**src/rtl/data_bus_responder.sv**
```systemverilog
// Memory-mapped data bus responder: word RAM plus an output and a synchronized input port,
// answering each accepted load/store with a one-cycle Ready after a fixed number of wait states.
module data_bus_responder #(
  parameter int unsigned MEMORY_DEPTH = 64,
  parameter int unsigned WAIT_STATES  = 1
) (
  input  logic        clk,
  input  logic        reset,
  input  logic        MemRead,
  input  logic        MemWrite,
  input  logic [31:0] Address,
  input  logic [31:0] WriteData,
  input  logic [7:0]  PortIn,
  output logic [31:0] ReadData,
  output logic        Ready,
  output logic        BusError,
  output logic [31:0] PortOut
);

  localparam int unsigned AW = $clog2(MEMORY_DEPTH);
  localparam int unsigned CW = 4;
  localparam logic [31:0] RAM_BASE     = 32'h1001_0000;
  localparam logic [31:0] RAM_LAST     = RAM_BASE + 32'(4 * MEMORY_DEPTH) - 32'd1;
  localparam logic [31:0] PORTOUT_ADDR = 32'h1001_FFF0;
  localparam logic [31:0] PORTIN_ADDR  = 32'h1001_FFF4;
  localparam logic [CW-1:0] WAIT_LAST  = CW'((WAIT_STATES == 0) ? 0 : WAIT_STATES - 1);
  localparam bit NO_WAIT = (WAIT_STATES == 0);

  typedef enum logic [1:0] {
    IDLE = 2'd0,
    WAIT = 2'd1,
    RESP = 2'd2
  } state_t;

  state_t          state;
  logic [CW-1:0]   wait_cnt;
  logic [31:0]     lat_addr;
  logic [31:0]     lat_wdata;
  logic            lat_read;
  logic            lat_write;
  logic            lat_both;
  logic [7:0]      sync1;
  logic [7:0]      sync2;
  logic [31:0]     mem [MEMORY_DEPTH];

  logic            req;
  logic [31:0]     cur_addr;
  logic            cur_read;
  logic            cur_write;
  logic            cur_both;
  logic            ram_hit;
  logic            pout_hit;
  logic            pin_hit;
  logic            misaligned;
  logic            acc_err;
  logic [AW-1:0]   ram_idx;
  logic [31:0]     rd_data;
  logic            enter_resp;
  logic            commit;

  assign req = MemRead | MemWrite;

  // With zero wait states the response is decided in IDLE, before the latches hold the request.
  always_comb begin
    cur_addr  = lat_addr;
    cur_read  = lat_read;
    cur_write = lat_write;
    cur_both  = lat_both;
    if (state == IDLE) begin
      cur_addr  = Address;
      cur_read  = MemRead & ~MemWrite;
      cur_write = MemWrite & ~MemRead;
      cur_both  = MemRead & MemWrite;
    end
  end

  assign ram_hit    = (cur_addr >= RAM_BASE) && (cur_addr <= RAM_LAST);
  assign pout_hit   = (cur_addr == PORTOUT_ADDR);
  assign pin_hit    = (cur_addr == PORTIN_ADDR);
  assign misaligned = |cur_addr[1:0];
  assign acc_err    = cur_both | misaligned | ~(ram_hit | pout_hit | pin_hit)
                    | (cur_write & pin_hit);
  assign ram_idx    = cur_addr[AW+1:2];

  always_comb begin
    rd_data = 32'd0;
    if (ram_hit) begin
      rd_data = mem[ram_idx];
    end else if (pout_hit) begin
      rd_data = PortOut;
    end else if (pin_hit) begin
      rd_data = {24'd0, sync2};
    end
  end

  assign enter_resp = ((state == IDLE) && req && NO_WAIT)
                    || ((state == WAIT) && (wait_cnt == WAIT_LAST));

  // Writes take effect on the edge leaving RESP; BusError already holds this access's verdict.
  assign commit = (state == RESP) && lat_write && !BusError;

  // Control FSM, response registers, output port and input synchronizer.
  always_ff @(posedge clk) begin
    if (reset) begin
      state     <= IDLE;
      wait_cnt  <= '0;
      lat_addr  <= 32'd0;
      lat_wdata <= 32'd0;
      lat_read  <= 1'b0;
      lat_write <= 1'b0;
      lat_both  <= 1'b0;
      Ready     <= 1'b0;
      BusError  <= 1'b0;
      ReadData  <= 32'd0;
      PortOut   <= 32'd0;
      sync1     <= 8'd0;
      sync2     <= 8'd0;
    end else begin
      sync1    <= PortIn;
      sync2    <= sync1;
      Ready    <= 1'b0;
      BusError <= 1'b0;

      case (state)
        IDLE: begin
          if (req) begin
            lat_addr  <= Address;
            lat_wdata <= WriteData;
            lat_read  <= MemRead & ~MemWrite;
            lat_write <= MemWrite & ~MemRead;
            lat_both  <= MemRead & MemWrite;
            wait_cnt  <= '0;
            state     <= NO_WAIT ? RESP : WAIT;
          end
        end
        WAIT: begin
          if (wait_cnt == WAIT_LAST) begin
            state <= RESP;
          end else begin
            wait_cnt <= wait_cnt + CW'(1);
          end
        end
        RESP: begin
          state <= IDLE;
          if (commit && pout_hit) begin
            PortOut <= lat_wdata;
          end
        end
        default: state <= IDLE;
      endcase

      if (enter_resp) begin
        Ready    <= 1'b1;
        BusError <= acc_err;
        if (acc_err) begin
          ReadData <= 32'd0;
        end else if (cur_read) begin
          ReadData <= rd_data;
        end
      end
    end
  end

  // Data RAM is deliberately left uninitialized by reset.
  always_ff @(posedge clk) begin
    if (!reset && commit && ram_hit) begin
      mem[ram_idx] <= lat_wdata;
    end
  end

endmodule
```
**config.mk**
```make
export PLATFORM = asap7
export DESIGN_NAME = data_bus_responder
export DESIGN_NICKNAME = d
export VERILOG_FILES = /design/src/rtl/data_bus_responder.sv
export SDC_FILE = /design/constraint.sdc
export NUM_CORES = 2
export LEC_CHECK = 0
export ABC_AREA = 0
export BUFFER_PORTS_ARGS = -buffer_cell BUFx2_ASAP7_75t_R
export CAP_MARGIN = 0
export CORE_MARGIN = 1.2
export CORE_UTILIZATION = 40
export CORNER = BC
export DETAILED_ROUTE_END_ITERATION = 12
export GPL_ROUTABILITY_DRIVEN = 0
export PLACE_DENSITY = 0.67
export RECOVER_POWER = 25
export SYNTH_ARGS = -nofsm -noshare
export SYNTH_HDL_FRONTEND = slang
export SYNTH_SLANG_ARGS = --single-unit
export TNS_END_PERCENT = 100
```
**constraint.sdc**
```tcl
# times in ps, capacitances in fF
create_clock -name clk -period 320 [get_ports clk]
set_input_delay 64 -clock clk [delete_from_list [all_inputs] [get_ports clk]]
set_output_delay 64 -clock clk [all_outputs]
set_load 2 [all_outputs]
```
==> results.ini <==
[clock_network]
insertion_delay_ps = 106
clock_path_buffers = 4
clkTransAtPathRegs_ps = 18
cts_made_buffers = 115
h-tree-depth = 3
clock_sinks = 2203
cts_tree = done
cts_root_buf = BUFx16f

[routing]
drt-pass1-iter-count = 6
vias = 118000
drc = 0
drtIter0Drc = 3339
m4_length_microns = 8530
wl_per_cell_microns = 4.12
vias_per_cell = 9.45
antenna_left = 0
dr_wl_m3_microns = 24100
dr.max_layer_used = M6
wl_microns = 51600
m2Wirelength_microns = 16600

[power_and_ir_drop]
p_seq_frac = 0.419
ir_drop_mv = 8.15
powerDensity_nw_per_um2 = 14900
p_sw_frac = 0.277
p_sw_mw = 7.01
power_frac_comb = 0.184
p_int_mw = 18.3
leakage_nw = 1280
pwr-share-clk = 0.397

[finish]
postLayoutCoreUtil = 0.451
postLayoutCellArea_sq_um = 1700
drive_gt1_frac = 0.398
antenna_cells = 0
layout_commonest_cell = DFFHQNx1
synthToLayoutAreaGrowth_pct = 12.3
fin_nets = 11800
layout_common_cells = 2,171 x DFFHQNx1, 2,062 x AOI21x1, 2,047 x AND2x2

[global_routing]
grt_pass1_wl_microns = 70500
grt_util_all_layers = 0.144
overflow = 0
grt_pass1_vias = 101000
grt_max_degree = 98

[floorplanning]
die_h_microns = 63.9
pin_count = 142
chipWidth_microns = 63.9
dieArea_sq_um = 4080
start_util = 0.402
rows = 227
core-area_sq_um = 3770

[sta]
period_share = 1.16
hold_viol_final = 0
finalWorstSetupSlack_ps = -51.8
tightestPinTransition_ps = 231
whs_ps = 16.6
rsz0062_at_grt = true
max_freq_ghz = 2.69
fin_worst_skew_ps = 17.2
finalSetupViolCount = 2096
period_minus_slack_ps = 372
timing.setup.tns_ps = -37357
report.final.slew_viol_count = 0
slew-limit-headroom = 0.277

[job]
maxCapViolCount = 0

[yosys]
synth_fp_nets = 11200
ys_seq_area_frac = 0.425
yosys_register_bits = 2203
synth_area_per_cell_sq_um = 0.136
yosysWarnings = 1
syn_inst = 11100
synth_area_sq_um = 1510
post_synth_num_cell_types = 38

[worst_setup_path]
worstSetupStartpointType = register
cp-end-kind = register
r2r_slack_ps = -52
r2r_cells = 12
crit_type = reg -> reg
path_max_fanout = 17
r2r-start = state[1]
cp.required_ps = 404
r2r_end = ReadData[29]
critPathArrivalTime_ps = 456

[place]
dp_hpwl_microns = 36200
pre_cts_ws_ps = -58.9
placed_area_sq_um = 1590
io_buffer_count = 141

[hold_path]
whs_path_depth = 5
worstHoldStart = WriteData[12]
hold_path.class = in -> reg
hold-path-endpoint = lat_wdata[12]

[status]
violations = negative setup slack
status = finished, violations left

## state kept, by name (all words and copies together) (netlist names)
| register | flops |
|---|---|
| BusError | 1 |
| PortOut | 32 |
| ReadData | 32 |
| Ready | 1 |
| lat_addr | 32 |
| lat_both | 1 |
| lat_read | 1 |
| lat_wdata | 32 |
| lat_write | 1 |
| mem | 2048 |
| state | 2 |
| sync1 | 8 |
| sync2 | 8 |
| wait_cnt | 4 |
## stage by stage
step / total power [mW] / cells
2_1_floorplan: 13.6 / 11100
3_3_place_gp: 15.2 / 11900
3_5_place_dp: 15.2 / 11900
4_1_cts: 25.0 / 12400
5_1_grt: 25.6 / 12500
6_report: 25.3 / 12500
## layer usage
metal / up-vias / GRT usage
M4: 970 / 0.0652
M2: 65900 / 0.311
M1: 40200 / -
M7: - / 0
M3: 11100 / 0.285
M5: 28 / 0.0415
M6: 0 / 0.000990
## cell type report
| class | instances | area (sq um) |
|---|---|---|
| multi-input combinational | 7536 | 777 |
| sequential | 2203 | 643 |
| clock inverter | 34 | 4.08 |
| fill | 16500 | 2070 |
| clock buffer | 178 | 64.4 |
| timing repair buffer | 1775 | 187 |
| tap | 683 | 19.9 |
| inverter | 96 | 4.20 |
## Yosys cell counts
cell	instances	area, sq um
AO32x1	14	1.63
OR5x1	5	0.583
OAI22x1	29	4.23
OA21x2	93	9.49
AOI21x1	2062	241
AND4x1	31	3.16
AND5x1	25	2.92
OR2x2	22	1.92
AND2x4	30	4.37
AND2x2	2067	181
OAI21x1	29	3.38
BUFx3	86	7.52
BUFx6f	18	2.62
OR3x1	174	15.2
AO221x1	455	66.3
OR4x2	1	0.117
AOI22x1	1	0.146
INVx1	96	4.20
AOI221x1	1	0.204
BUFx2	1156	84.3
OA211x2	335	39.1
NAND2x2	4	0.583
NOR2x1	74	6.47
AO222x2	3	0.525
NAND2x1	117	10.2
AO21x1	817	71.5
OR4x1	28	2.86
AND3x1	986	86.3
AO22x1	42	5.51
DFFHQNx1	2203	642
OA33x2	28	4.08
NOR3x1	2	0.321
AOI211x1	7	1.22
AO21x2	1	0.102
OA222x2	19	3.32
OA22x2	32	4.67
NOR2x2	1	0.146
AO31x2	1	0.233
## cells by family after synthesis
| logic type | synth area share |
|---|---|
| AOI/OAI and AO/OA | 0.301 |
| and+or+nand+nor | 0.209 |
| DFF | 0.425 |
| buffers and inverters | 0.0652 |
## how the worst max path moves through the flow
stage | end | cells after the start | startpoint
2_1_floorplan | mem[57][10] | 14 | Address[15]
3_3_place_gp | ReadData[16] | 13 | state[0]
3_5_place_dp | ReadData[16] | 13 | state[0]
4_1_cts | ReadData[11] | 13 | state[0]
5_1_grt | ReadData[27] | 14 | state[0]
6_report | ReadData[29] | 12 | state[1]
## worst max-delay path, cell delays in order (launching register included)
cell and delay [ps]:
DFFHQNx1 44, NAND2x2 22, BUFx3 18, NAND2x2 14, BUFx6f 20, BUFx6f 34
AND3x1 16, AO221x1 21, OA211x2 31, OA222x2 25, OA211x2 32, AO32x1 30
OAI22x1 12
## repair_timing
action,4_1_cts,5_1_grt
resized for setup,79,125
endpoints found under the setup margin,1965,2098
setup buffers,23,50
cloned,9,8
hold endpoints to repair,91,0
hold buffers,275,0
pin swaps,21,45
## power groups by stage
| stage | combinational, mW | clock (mW) | sequential (mW) |
|---|---|---|---|
| 2_1_floorplan | 2.83 | 0 | 10.8 |
| 3_3_place_gp | 4.19 | 0 | 11.0 |
| 3_5_place_dp | 4.20 | 0 | 11.0 |
| 4_1_cts | 4.41 | 10.0 | 10.6 |
| 5_1_grt | 4.71 | 10.3 | 10.6 |
| 6_report | 4.67 | 10.1 | 10.6 |
No activity file was read; power rests on OpenSTA's default activity.
